## config.mk

```make
export PLATFORM = ihp-sg13g2
export DESIGN_NAME = rf_ctx_xfer
export DESIGN_NICKNAME = d
export VERILOG_FILES = /design/src/rtl/rf_ctx_xfer_pkg.sv /design/src/rtl/rf_ctx_xfer.sv
export SDC_FILE = /design/constraint.sdc
export NUM_CORES = 1
export LEC_CHECK = 0
export BUFFER_PORTS_ARGS = -buffer_cell sg13g2_buf_2
export CORE_ASPECT_RATIO = 0.5
export CORE_MARGIN = 20
export CORE_UTILIZATION = 43
export DETAILED_ROUTE_END_ITERATION = 10
export GPL_TIMING_DRIVEN = 0
export PLACE_DENSITY = 0.78
export SLEW_MARGIN = 10
export SYNTH_ARGS = -nofsm -noshare
export SYNTH_HDL_FRONTEND = slang
export SYNTH_SLANG_ARGS = --single-unit
```

## constraint.sdc

```tcl
create_clock -name clk -period 0.9 [get_ports clk]
set_input_delay 0.045 -clock clk [delete_from_list [all_inputs] [get_ports clk]]
set_output_delay 0.045 -clock clk [all_outputs]
set_load 0.01 [all_outputs]
```

## src/rtl/rf_ctx_xfer_pkg.sv

```systemverilog
// Shared RF write-enable encodings and the context-transfer state type.
// The macros are guarded so that other RF files can also define them.
`ifndef RF_WRITE_NONE
`define RF_WRITE_NONE 2'b00
`define RF_WRITE_LOW  2'b01
`define RF_WRITE_HIGH 2'b10
`define RF_WRITE_FULL 2'b11
`endif

package rf_ctx_xfer_pkg;

  localparam int CTX_NREGS = 8;
  localparam int CTX_AW    = 16;
  localparam int CTX_DW    = 16;

  typedef enum logic [2:0] {
    CTX_IDLE,
    CTX_SAVE,
    CTX_RD_REQ,
    CTX_RD_WAIT,
    CTX_DONE
  } ctx_state_t;

endpackage

```

## src/rtl/rf_ctx_xfer.sv

```systemverilog
// Context save/restore engine: moves r0..r(NREGS-1) between the register file
// and a data-memory save area. It owns RF port A while busy.
module rf_ctx_xfer
  import rf_ctx_xfer_pkg::*;
#(
  parameter int NREGS = CTX_NREGS,
  parameter int AW    = CTX_AW,
  parameter int DW    = CTX_DW
) (
  input  logic          clk,
  input  logic          rst_n,
  input  logic          start_save,
  input  logic          start_restore,
  input  logic [AW-1:0] base_addr,
  output logic          busy,
  output logic          done,
  output logic [2:0]    rf_addr,
  output logic [1:0]    rf_write,
  output logic [DW-1:0] rf_din,
  input  logic [DW-1:0] rf_dout,
  output logic [AW-1:0] mem_addr,
  output logic          mem_we,
  output logic [DW-1:0] mem_wdata,
  output logic          mem_re,
  input  logic          mem_ready,
  input  logic [DW-1:0] mem_rdata
);

  ctx_state_t    state_q, state_d;
  logic [2:0]    idx_q, idx_d;
  logic [AW-1:0] base_q, base_d;
  logic [AW-1:0] addr_sum;
  logic          last;

  // Save area is addressed modulo 2^AW, so wrapping past the top is intended.
  assign addr_sum = base_q + AW'(idx_q);
  assign last     = (idx_q == 3'(NREGS - 1));

  always_ff @(posedge clk) begin
    if (!rst_n) begin
      state_q <= CTX_IDLE;
      idx_q   <= '0;
      base_q  <= '0;
    end else begin
      state_q <= state_d;
      idx_q   <= idx_d;
      base_q  <= base_d;
    end
  end

  always_comb begin
    state_d   = state_q;
    idx_d     = idx_q;
    base_d    = base_q;
    busy      = 1'b0;
    done      = 1'b0;
    rf_addr   = '0;
    rf_write  = `RF_WRITE_NONE;
    rf_din    = '0;
    mem_addr  = '0;
    mem_we    = 1'b0;
    mem_wdata = '0;
    mem_re    = 1'b0;
    case (state_q)
      CTX_IDLE: begin
        // Save takes priority when both starts arrive together.
        if (start_save || start_restore) begin
          state_d = start_save ? CTX_SAVE : CTX_RD_REQ;
          idx_d   = '0;
          base_d  = base_addr;
        end
      end
      CTX_SAVE: begin
        busy      = 1'b1;
        rf_addr   = idx_q;
        mem_we    = 1'b1;
        mem_addr  = addr_sum;
        mem_wdata = rf_dout;
        if (mem_ready) begin
          if (last) state_d = CTX_DONE;
          else      idx_d   = idx_q + 3'd1;
        end
      end
      CTX_RD_REQ: begin
        busy     = 1'b1;
        mem_re   = 1'b1;
        mem_addr = addr_sum;
        if (mem_ready) state_d = CTX_RD_WAIT;
      end
      CTX_RD_WAIT: begin
        // Read data is valid exactly one cycle after acceptance; write it now.
        busy     = 1'b1;
        rf_addr  = idx_q;
        rf_din   = mem_rdata;
        rf_write = `RF_WRITE_FULL;
        if (last) begin
          state_d = CTX_DONE;
        end else begin
          idx_d   = idx_q + 3'd1;
          state_d = CTX_RD_REQ;
        end
      end
      CTX_DONE: begin
        busy    = 1'b1;
        done    = 1'b1;
        state_d = CTX_IDLE;
      end
      default: state_d = CTX_IDLE;
    endcase
  end

endmodule
```

==> results.py, run 1 <==
metrics = {
    "global_route": {
        "gr-total-overflow": 0,
        "grt_use_metal4_pct": 0.294,
        "antenna_found_initial": 0,
        "grt_pass1_vias": 2535,
        "busiest_layer": "Metal2",
        "track_usage_pct": 10.2,
        "grt_pass1_wl_mm": 19.2,
        "use_metal3_pct": 16.1,
        "use_metal2_pct": 25.6,
        "grt_max_degree": 9,
    },
    "synth": {
        "netlist_area_um2": 3330,
        "yosysWarnings": 1,
        "seq_area_frac_synth_pct": 32.4,
        "ys_seq_elements": 22,
        "syn_area_per_cell_um2": 13.0,
        "syn_inst": 255,
        "synth_cell_types": 31,
        "ys.flop_type": "dfrbpq_1",
    },
    "die": {
        "initial_core_util_pct": 47.4,
        "die_height_um": 102,
        "dieWidth_um": 164,
        "core_area_um2": 7020,
        "tapCellCount": 0,
        "ios": 110,
        "rows": 15,
        "dieArea_um2": 16800,
    },
    "timing": {
        "fmaxAchievable_mhz": 727,
        "hold_viol": 0,
        "fanout_violations": 0,
        "worstMarginPinSlew_ps": 326,
        "maxSlewHeadroom_pct": 87.0,
        "grt_setup_unrepaired": "true",
        "drv_slew": 0,
        "finalSetupViolations": 79,
        "fin_crit_sh_pct": 153,
        "clock_skew_ps": 8.90,
        "fin_ws_ps": -475,
        "min_period_ps": 1370,
    },
    "power_and_ir_drop": {
        "cellPowerDensity_nw_per_um2": 538,
        "switching_share_pct": 28.9,
        "comb_power_share_pct": 42.0,
        "ir_drop_mv": 13.8,
        "leakage_nw": 131,
        "p_switching_mw": 0.994,
        "power.internal_mw": 2.44,
        "p_seq_share_pct": 43.1,
        "power.share.clock_pct": 14.9,
    },
    "route": {
        "drt-total-wl_mm": 16.0,
        "drt-metal2-wl_mm": 7.16,
        "first_iter_violations": 366,
        "dr.pass1.iters": 5,
        "remaining_drc_errors": 0,
        "wire_per_inst_um": 34.4,
        "viasPerCell": 6.33,
        "ant_nets": 0,
        "wl_metal3_mm": 7.03,
        "vias": 2935,
        "metal4_length_mm": 1.70,
    },
    "worst_hold_path": {
        "whs_path_depth": 3,
        "min_path_type": "in2reg",
        "holdCritStartpoint": "base_addr[11]",
        "whs_endpoint": "base_q[11]",
    },
    "cells_and_area": {
        "nFillCells": 173,
        "fin_nets": 516,
        "diodes": 0,
        "final_common_cell": "buf_2",
        "drive_gt1_share_pct": 52.8,
        "final_cells": 464,
        "syn2layout_area_growth_pct": 92.0,
        "finish.utilization_pct": 91.0,
        "mostFrequentLayoutCells": "114 x buf_2, 54 x and2_1, 39 x buf_1",
    },
    "cts": {
        "cts_root_buffer": "buf_4",
        "cts_tree": "built",
        "clkSlewWorstSetupHoldPaths_ps": 50,
        "numCtsBuffers": 5,
        "clock_sinks": 22,
        "clock_latency_ps": 210,
        "htreeDepth": 2,
        "cts_buffer_depth": 2,
    },
    "placement": {
        "portBuffers": 109,
        "dp_slack_ps": -675,
        "dp_cells": 403,
        "dp_hpwl_mm": 8.61,
        "gp_congestion": 0.684,
    },
    "worst_setup_path": {
        "crit_top_cell": "buf_2",
        "arrival_ps": 1330,
        "crit_chain": "a22oi_1 -> o21ai_1 -> buf_2 -> buf_8 -> nand4_1 -> mux2_1 -> buf_2",
        "cp_num_buf_inv": 3,
        "cpMaxStageDelayCell": "dfrbpq_2",
        "path_class": "reg2out",
        "r2r_end": "base_q[1]",
        "startpoint_type": "register",
        "r2r_slack_ps": -320,
        "path_delay_family": "buffers and inverters",
        "slowest_delay_ps": 220,
        "r2r_cells": 10,
        "cp-end-kind": "primary output",
        "r2r_start": "state_q[2]",
        "worstPathMaxFanout": 4,
        "cp.required_ps": 850,
    },
    "outcome": {
        "violations": "negative setup slack",
        "outcome": "complete, but fails checks",
    },
    "flow_run": {
        "drv_cap": 0,
    },
}
==> worst max path at each step <==
stage / from / to / slack [ps] / cells past startpoint
5_1_grt: base_q[1] / mem_addr[15] / -540 / 7
6_report: base_q[1] / mem_addr[15] / -470 / 7
3_5_place_dp: idx_q[1] / mem_addr[13] / -680 / 9
2_1_floorplan: idx_q[1] / mem_addr[10] / -90 / 6
4_1_cts: idx_q[1] / mem_addr[13] / -400 / 9
3_3_place_gp: idx_q[1] / mem_addr[15] / -360 / 7
==> worst min-delay path: cells and delay by family <==
family | cells | cell delay [ps]
buffers and inverters | 1 | 60
AOI/OAI and AO/OA | 1 | 40
and+or+nand+nor | 1 | 30
==> power by group through the flow <==
stage / sequential [mW] / clock (mW) / combinational [mW]
3_5_place_dp: 1.49 / 0 / 0.721
6_report: 1.48 / 0.513 / 1.44
5_1_grt: 1.48 / 0.547 / 1.50
2_1_floorplan: 1.47 / 0 / 0.417
3_3_place_gp: 1.48 / 0 / 0.664
4_1_cts: 1.47 / 0.471 / 1.13
==> state kept, by name, summed over array words and instances, names as in the netlist <==
register / count
idx_q: 3
base_q: 16
state_q: 3
==> cell families (layout without fill, tap and decap cells) <==
family          after synthesis  in the layout  share of synthesized area [%]
compound gates               30             30                           8.50
xor+xnor                      7              7                           3.05
buf+inv                      25            213                           7.31
flops                        22             22                           32.4
mux                          12             12                           6.54
other cells                   1             22                          0.218
simple gates                158            158                           42.0
==> per-stage QoR <==
| step | hold slack [ps] | TNS [ps] | area, um2 | total power [mW] |
|---|---|---|---|---|
| 5_1_grt | -3.27 | -25810 | 6390 | 3.53 |
| 4_1_cts | 5.78 | -14180 | 5830 | 3.08 |
| 3_3_place_gp | 208 | -9710 | 4550 | 2.15 |
| 2_1_floorplan | 127 | -1200 | 3560 | 1.89 |
| 6_report | 11.7 | -21710 | 6390 | 3.44 |
| 3_5_place_dp | 210 | -23790 | 4680 | 2.21 |
==> area by class of cell <==
type / count / area (um2) / area share (%)
Clock buffer: 6 / 79.8 / 1.25
Tie cell: 22 / 160 / 2.50
Clock inverter: 2 / 10.9 / 0.170
Sequential cell: 22 / 1100 / 17.2
Timing Repair Buffer: 185 / 2430 / 38.0
Inverter: 5 / 27.2 / 0.426
Multi-Input combinational cell: 207 / 2270 / 35.5
Buffer: 15 / 310 / 4.86
==> cell usage after synthesis, types with 4 or more instances <==
master / count / share of area (%)
nand4_1: 11 / 3.6
buf_2: 4 / 1.1
mux2_1: 12 / 6.5
nor2_1: 24 / 5.2
a22oi_1: 4 / 1.3
nand2b_1: 4 / 1.1
dfrbpq_1: 22 / 32
nand2_1: 39 / 8.5
xnor2_1: 5 / 2.2
inv_1: 5 / 0.82
nand3_1: 6 / 1.6
a21oi_1: 20 / 5.5
and2_1: 56 / 15
buf_1: 11 / 2.4
o21ai_1: 5 / 1.4
==> routing by layer <==
metal | vias to the layer above | share of wire [%]
Metal1 | 1255 | -
Metal4 | 13 | 11
Metal3 | 300 | 44
Metal2 | 1367 | 45
Metal5 | - | 0.35
==> what timing repair did <==
| item | 4_1_cts | 5_1_grt |
|---|---|---|
| setup endpoints to repair | 78 | 79 |
| hold buffers | 0 | 0 |
| cloned | 0 | 0 |
| pin swaps | 38 | 50 |
| resized for setup | 119 | 62 |
| setup buffers | 44 | 27 |
Power figures use the tool's default switching activity.
==> run 2: changes to the inputs <==
--- a/config.mk
+++ b/config.mk
@@ -6,12 +6,12 @@
 export NUM_CORES = 1
 export LEC_CHECK = 0
 export BUFFER_PORTS_ARGS = -buffer_cell sg13g2_buf_2
-export CORE_ASPECT_RATIO = 0.5
 export CORE_MARGIN = 20
-export CORE_UTILIZATION = 43
+export CORE_UTILIZATION = 52
 export DETAILED_ROUTE_END_ITERATION = 10
 export GPL_TIMING_DRIVEN = 0
-export PLACE_DENSITY = 0.78
+export HOLD_SLACK_MARGIN = 0.1
+export PLACE_DENSITY = 0.89
 export SLEW_MARGIN = 10
 export SYNTH_ARGS = -nofsm -noshare
 export SYNTH_HDL_FRONTEND = slang
==> constraint.sdc (replaced) <==
create_clock -name clk -period 1.65 [get_ports clk]
set_input_delay 0.0825 -clock clk [delete_from_list [all_inputs] [get_ports clk]]
set_output_delay 0.0825 -clock clk [all_outputs]
set_load 0.01 [all_outputs]
==> run 2 against run 1 <==
  * The run now ends clean
  * Combinational power is 71% lower
  * Wire length is 36% lower
  * Via count is 23% lower
  * Sequential power is 46% lower
  * Count of clock-buffer cells in the layout is 1 lower
  * Setup slack better by 560 ps
  * Die area is 14% lower
  * Core utilization is 8.1 points lower
==> results.py, run 2 (synthesis gave the netlist of run 1 again) <==
metrics = {
    "power_and_ir_drop": {
        "cellPowerDensity_nw_per_um2": 291,
        "leakage_nw": 102,
        "ir_drop_mv": 4.37,
    },
    "die": {
        "rows": 20,
        "core_area_um2": 6020,
        "die_height_um": 120,
        "dieArea_um2": 14400,
        "dieWidth_um": 120,
        "tapCellCount": 0,
        "ios": 110,
        "initial_core_util_pct": 55.2,
    },
    "placement": {
        "dp_cells": 403,
        "dp_hpwl_mm": 8.08,
        "dp_slack_ps": 30.4,
        "gp_congestion": 0.522,
        "placed_area_um2": 4600,
        "portBuffers": 109,
    },
    "worst_setup_path": {
        "startpoint_type": "register",
        "startpoint": "state_q[1]",
        "path_class": "reg2out",
        "r2r_start": "state_q[0]",
        "r2r_end": "base_q[4]",
        "worstPathMaxFanout": 8,
        "cp-end-kind": "primary output",
        "r2r_cells": 9,
        "cp.required_ps": 1570,
        "arrival_ps": 1490,
        "r2r_slack_ps": 180,
    },
    "timing": {
        "tns_ps": 0,
        "maxSlewHeadroom_pct": 90.6,
        "hold_viol": 0,
        "whs_ps": 165,
        "clock_skew_ps": 4.04,
        "fin_crit_sh_pct": 95.1,
        "grt_setup_unrepaired": "true",
        "fmaxAchievable_mhz": 637,
        "fin_ws_ps": 80.7,
        "worstMarginPinSlew_ps": 237,
        "drv_slew": 0,
        "min_period_ps": 1570,
        "finalSetupViolations": 0,
        "fanout_violations": 0,
    },
    "worst_hold_path": {
        "whs_endpoint": "state_q[1]",
        "whs_path_depth": 4,
        "min_path_type": "in2reg",
        "holdCritStartpoint": "start_save",
    },
    "global_route": {
        "gr-total-overflow": 0,
        "grt_max_degree": 9,
        "antenna_found_initial": 0,
        "grt_pass1_wl_mm": 15.2,
        "grt_pass1_vias": 2205,
        "track_usage_pct": 9.66,
    },
    "route": {
        "dr.pass1.iters": 4,
        "remaining_drc_errors": 0,
        "first_iter_violations": 173,
        "vias": 2265,
        "ant_nets": 0,
        "viasPerCell": 5.27,
        "wire_per_inst_um": 23.7,
        "drt-total-wl_mm": 10.2,
    },
    "cells_and_area": {
        "finalInstanceArea_um2": 5000,
        "drive_gt1_share_pct": 30.7,
        "syn2layout_area_growth_pct": 50.2,
        "largest_register": "base_q",
        "final_cells": 430,
        "mostFrequentLayoutCells": "119 x buf_2, 56 x and2_1, 39 x nand2_1",
        "reg_top3": "base_q (16), idx_q (3), state_q (3)",
        "nFillCells": 267,
        "largest_reg_flops": 16,
        "fin_nets": 483,
        "diodes": 0,
        "final_common_cell": "buf_2",
    },
    "cts": {
        "cts_tree": "built",
        "clkSlewWorstSetupHoldPaths_ps": 50,
        "cts_buffer_depth": 2,
        "clock_sinks": 22,
        "htreeDepth": 2,
        "cts_root_buffer": "buf_4",
        "clock_latency_ps": 190,
        "numCtsBuffers": 5,
    },
    "outcome": {
        "outcome": "complete, no violations",
    },
    "flow_run": {
        "drv_cap": 0,
    },
}
[run 2: repair_timing]
action                                  in CTS  in global routing
setup buffers                                3                  0
gates resized for setup                      1                  5
pin swaps                                    1                  1
endpoints found under the setup margin      12                 23
hold buffers                                17                  0
hold endpoints to repair                    18                  0
[run 2: area by class of cell]
type                    count  area [um2]  area share [%]
multi-input cells         207        2000            40.1
clock buffers               5        72.6            1.45
repair buffers            147        1430            28.6
clock inverters             2        10.9           0.218
flip-flops and latches     22        1080            21.6
plain buffers              20         216            4.32
inverters                   5        27.2           0.545
tie cells                  22         160            3.20
[run 2: power breakdown]
| part | switching (mW) | internal, mW |
|---|---|---|
| clock | 0.120 | 0.115 |
| sequential | 0.0312 | 0.773 |
| combinational | 0.218 | 0.197 |
[run 2: per-stage QoR]
stage                     util, %  power [mW]
after detailed placement     76.4        1.19
after floorplan                 -        1.01
final                        83.0        1.45
after global placement       74.2        1.15
after global routing         83.0        1.51
after CTS                    82.8        1.45
[run 2: how the worst max path moves through the flow]
stage / slack [ps] / end / depth (start not counted)
floorplan: 580 / mem_addr[10] / 5
global placement: 350 / mem_addr[15] / 6
detailed placement: 30 / mem_addr[14] / 9
CTS: -1 / mem_addr[14] / 10
global route: -5 / mem_addr[14] / 10
finish: 80 / mem_addr[14] / 7
[run 2: metal layers]
| metal | global-route usage, % | up-vias | wire [um] |
|---|---|---|---|
| Metal1 | - | 1189 | - |
| Metal2 | 29.1 | 1027 | 6440 |
| Metal3 | 11.8 | 49 | 3540 |
| Metal4 | 0 | 0 | 229 |
| Metal5 | 0 | - | 0 |
[run 2: critical path, stage by stage, from the launching register on]
cell	delay, ps
dfrbpq_1	230
xor2_1	180
nand2b_1	250
buf_1	150
buf_1	180
nor2_1	90
mux2_1	120
buf_2	90
==> run 3: changes to the inputs <==
--- a/config.mk
+++ b/config.mk
@@ -5,13 +5,14 @@
 export SDC_FILE = /design/constraint.sdc
 export NUM_CORES = 1
 export LEC_CHECK = 0
+export ABC_AREA = 1
 export BUFFER_PORTS_ARGS = -buffer_cell sg13g2_buf_2
 export CORE_MARGIN = 20
-export CORE_UTILIZATION = 52
+export CORE_UTILIZATION = 49
 export DETAILED_ROUTE_END_ITERATION = 10
 export GPL_TIMING_DRIVEN = 0
 export HOLD_SLACK_MARGIN = 0.1
-export PLACE_DENSITY = 0.89
+export PLACE_DENSITY = 0.88
 export SLEW_MARGIN = 10
 export SYNTH_ARGS = -nofsm -noshare
 export SYNTH_HDL_FRONTEND = slang
==> run 3 against run 2 <==
  * The flow now finishes with violations (negative setup slack)
  * Clock power rose by 7%
  * Maximum frequency fell by 25%
  * Sequential share of layout area grew 0.33 points
  * Wire length up 26%
  * Core utilization grew 8.3 points
  * Synthesized area is 14% lower
  * Sequential power grew 55%
  * First-iteration DRC count is 45% higher
  * Critical path type unchanged
  * Largest cell class is now non-clock buffers
  * Highest routed layer is now Metal5
==> results.py, run 3 <==
metrics = {
    "die": {
        "rows": 19,
        "ios": 110,
        "dieArea_um2": 13500,
        "die_height_um": 116,
        "initial_core_util_pct": 52.3,
        "core_area_um2": 5450,
        "tapCellCount": 0,
        "dieWidth_um": 116,
    },
    "synth": {
        "yosysMostFrequentCell": "inv_1",
        "netlist_area_um2": 2850,
        "synthTopCellsByCount": "44 x inv_1, 34 x nor2b_1, 32 x nor2_1, 24 x a21oi_1",
        "ys.flop_type": "dfrbpq_1",
        "syn_inst": 238,
        "ys_seq_elements": 22,
        "synth_top_cell_area_share_pct": 37.8,
        "yosys.area.top_type": "dfrbpq_1",
        "syn_area_per_cell_um2": 12.0,
        "synthTopCellsByArea": "dfrbpq_1 38%, nor2b_1 11%, inv_1 8.4%, nor2_1 8.2%, a21oi_1 7.6%",
        "yosysWarnings": 1,
        "synth_cell_types": 26,
        "seq_area_frac_synth_pct": 37.8,
    },
    "route": {
        "first_iter_violations": 250,
        "drt-total-wl_mm": 12.8,
        "remaining_drc_errors": 0,
        "wl_metal3_mm": 3.94,
        "drt-metal2-wl_mm": 7.06,
        "wire_per_inst_um": 28.3,
        "viasPerCell": 5.77,
        "metal4_length_mm": 1.83,
        "dr.pass1.iters": 5,
        "ant_nets": 0,
        "vias": 2621,
    },
    "cells_and_area": {
        "diodes": 0,
        "drive_gt1_share_pct": 36.3,
        "final_common_cell": "buf_2",
        "final_cells": 454,
        "largest_register": "base_q",
        "largest_reg_flops": 16,
        "mostFrequentLayoutCells": "115 x buf_2, 60 x buf_1, 41 x inv_1",
        "multi_input_area_um2": 1540,
        "seq_area_um2": 1090,
        "syn2layout_area_growth_pct": 74.5,
        "reg_top3": "base_q (16), idx_q (3), state_q (3)",
        "finish.utilization_pct": 91.3,
        "nFillCells": 143,
        "fin_nets": 507,
    },
    "timing": {
        "grt_setup_unrepaired": "true",
        "hold_viol": 0,
        "fin_ws_ps": -434,
        "drv_slew": 0,
        "maxSlewHeadroom_pct": 90.7,
        "fin_crit_sh_pct": 126,
        "tns_ps": -2560,
        "finalSetupViolations": 11,
        "clock_skew_ps": 11.3,
        "fanout_violations": 0,
        "fmaxAchievable_mhz": 480,
        "worstMarginPinSlew_ps": 233,
        "whs_ps": 135,
        "min_period_ps": 2080,
    },
    "worst_setup_path": {
        "arrival_ps": 2000,
        "path_class": "reg2out",
        "cp.required_ps": 1570,
        "startpoint_type": "register",
        "worstPathMaxFanout": 4,
        "cp-end-kind": "primary output",
    },
    "global_route": {
        "gr-total-overflow": 0,
        "grt_pass1_vias": 2462,
        "grt_max_degree": 9,
        "grt_pass1_wl_mm": 17.9,
        "antenna_found_initial": 0,
        "track_usage_pct": 12.1,
    },
    "cts": {
        "clock_sinks": 22,
        "numCtsBuffers": 5,
        "clkSlewWorstSetupHoldPaths_ps": 50,
        "htreeDepth": 2,
        "cts_root_buffer": "buf_4",
        "cts_tree": "built",
        "clock_latency_ps": 200,
        "cts_buffer_depth": 2,
    },
    "power_and_ir_drop": {
        "ir_drop_mv": 5.91,
        "p_seq_share_pct": 39.5,
        "p_switching_mw": 1.30,
        "power.internal_mw": 1.86,
        "cellPowerDensity_nw_per_um2": 636,
        "comb_power_share_pct": 52.6,
        "power.share.clock_pct": 8.0,
        "leakage_nw": 83.4,
        "switching_share_pct": 41.2,
    },
    "placement": {
        "gp_congestion": 0.517,
        "dp_cells": 376,
        "dp_hpwl_mm": 6.93,
        "dp_slack_ps": -221,
        "portBuffers": 108,
    },
    "outcome": {
        "outcome": "complete, but fails checks",
        "violations": "negative setup slack",
    },
    "worst_hold_path": {
        "min_path_type": "in2reg",
    },
    "flow_run": {
        "drv_cap": 0,
    },
}
==> run 3: cell type report <==
cell class	count	share of cell area, %
clock buffer	5	1.46
inverter	45	5.22
sequential	22	21.9
clock inverter	2	0.219
multi-input combinational	161	31.0
timing repair buffer	188	35.6
buffer	9	1.39
tie	22	3.21
==> run 3: critical path, cell delays in order, from the launching register on <==
cell,delay (ps)
dfrbpq_2,210
nand2_2,70
o21ai_1,130
buf_2,120
nand2_2,80
nand2_2,60
nand4_1,170
nor3_2,140
nand4_1,150
buf_4,130
nor3_2,120
buf_1,110
nand4_1,110
nand2_1,80
nor2b_2,40
buf_2,80
==> run 3: through the flow <==
step                      total power [mW]  area [um2]
after floorplan                       1.91        3000
after global placement                2.34        3980
after detailed placement              2.42        4050
after CTS                             2.83        4910
after global routing                  3.30        4970
final                                 3.16        4970
==> run 3: per-layer routing <==
layer   GRT usage (%)  share of wire [%]  vias to the layer above
Metal1              -                  -                     1174
Metal5              0             0.0078                        -
Metal4           2.31                 14                        2
Metal2           37.1                 55                     1196
Metal3           12.7                 31                      249
==> run 3: cell families (layout without fill, tap and decap cells) <==
| logic type | after synthesis | after routing | share of synthesized area, % |
|---|---|---|---|
| AND/OR/NAND/NOR | 110 | 110 | 33.8 |
| buffers and inverters | 54 | 249 | 11.0 |
| AO/OA/AOI/OAI | 49 | 49 | 16.1 |
| flip-flops | 22 | 22 | 37.8 |
| XOR/XNOR | 2 | 2 | 1.02 |
| other | 1 | 22 | 0.255 |
==> run 3: path summary, 6_finish.rpt <==
check,slack (ps),start,endpoint,depth (start not counted)
hold reg to reg,380,base_q[12],base_q[12],2
hold / removal,140,start_save,state_q[0],3
setup / recovery,-430,base_q[0],mem_addr[15],15
setup reg to reg,40,state_q[0],base_q[2],14
==> run 3: repair_timing <==
item | in CTS | in global routing
pin swaps | 12 | 11
hold buffers | 17 | 0
endpoints found under the hold margin | 16 | 0
gates resized for setup | 12 | 32
endpoints found under the setup margin | 27 | 51
setup buffers | 63 | 10
==> run 3: power groups by stage <==
stage	Combinational, mW	Sequential, mW	Clock [mW]
after floorplan	0.738	1.18	0
final	1.66	1.25	0.252
after detailed placement	1.21	1.21	0
after global placement	1.14	1.20	0
after CTS	1.39	1.20	0.234
after global routing	1.77	1.26	0.268
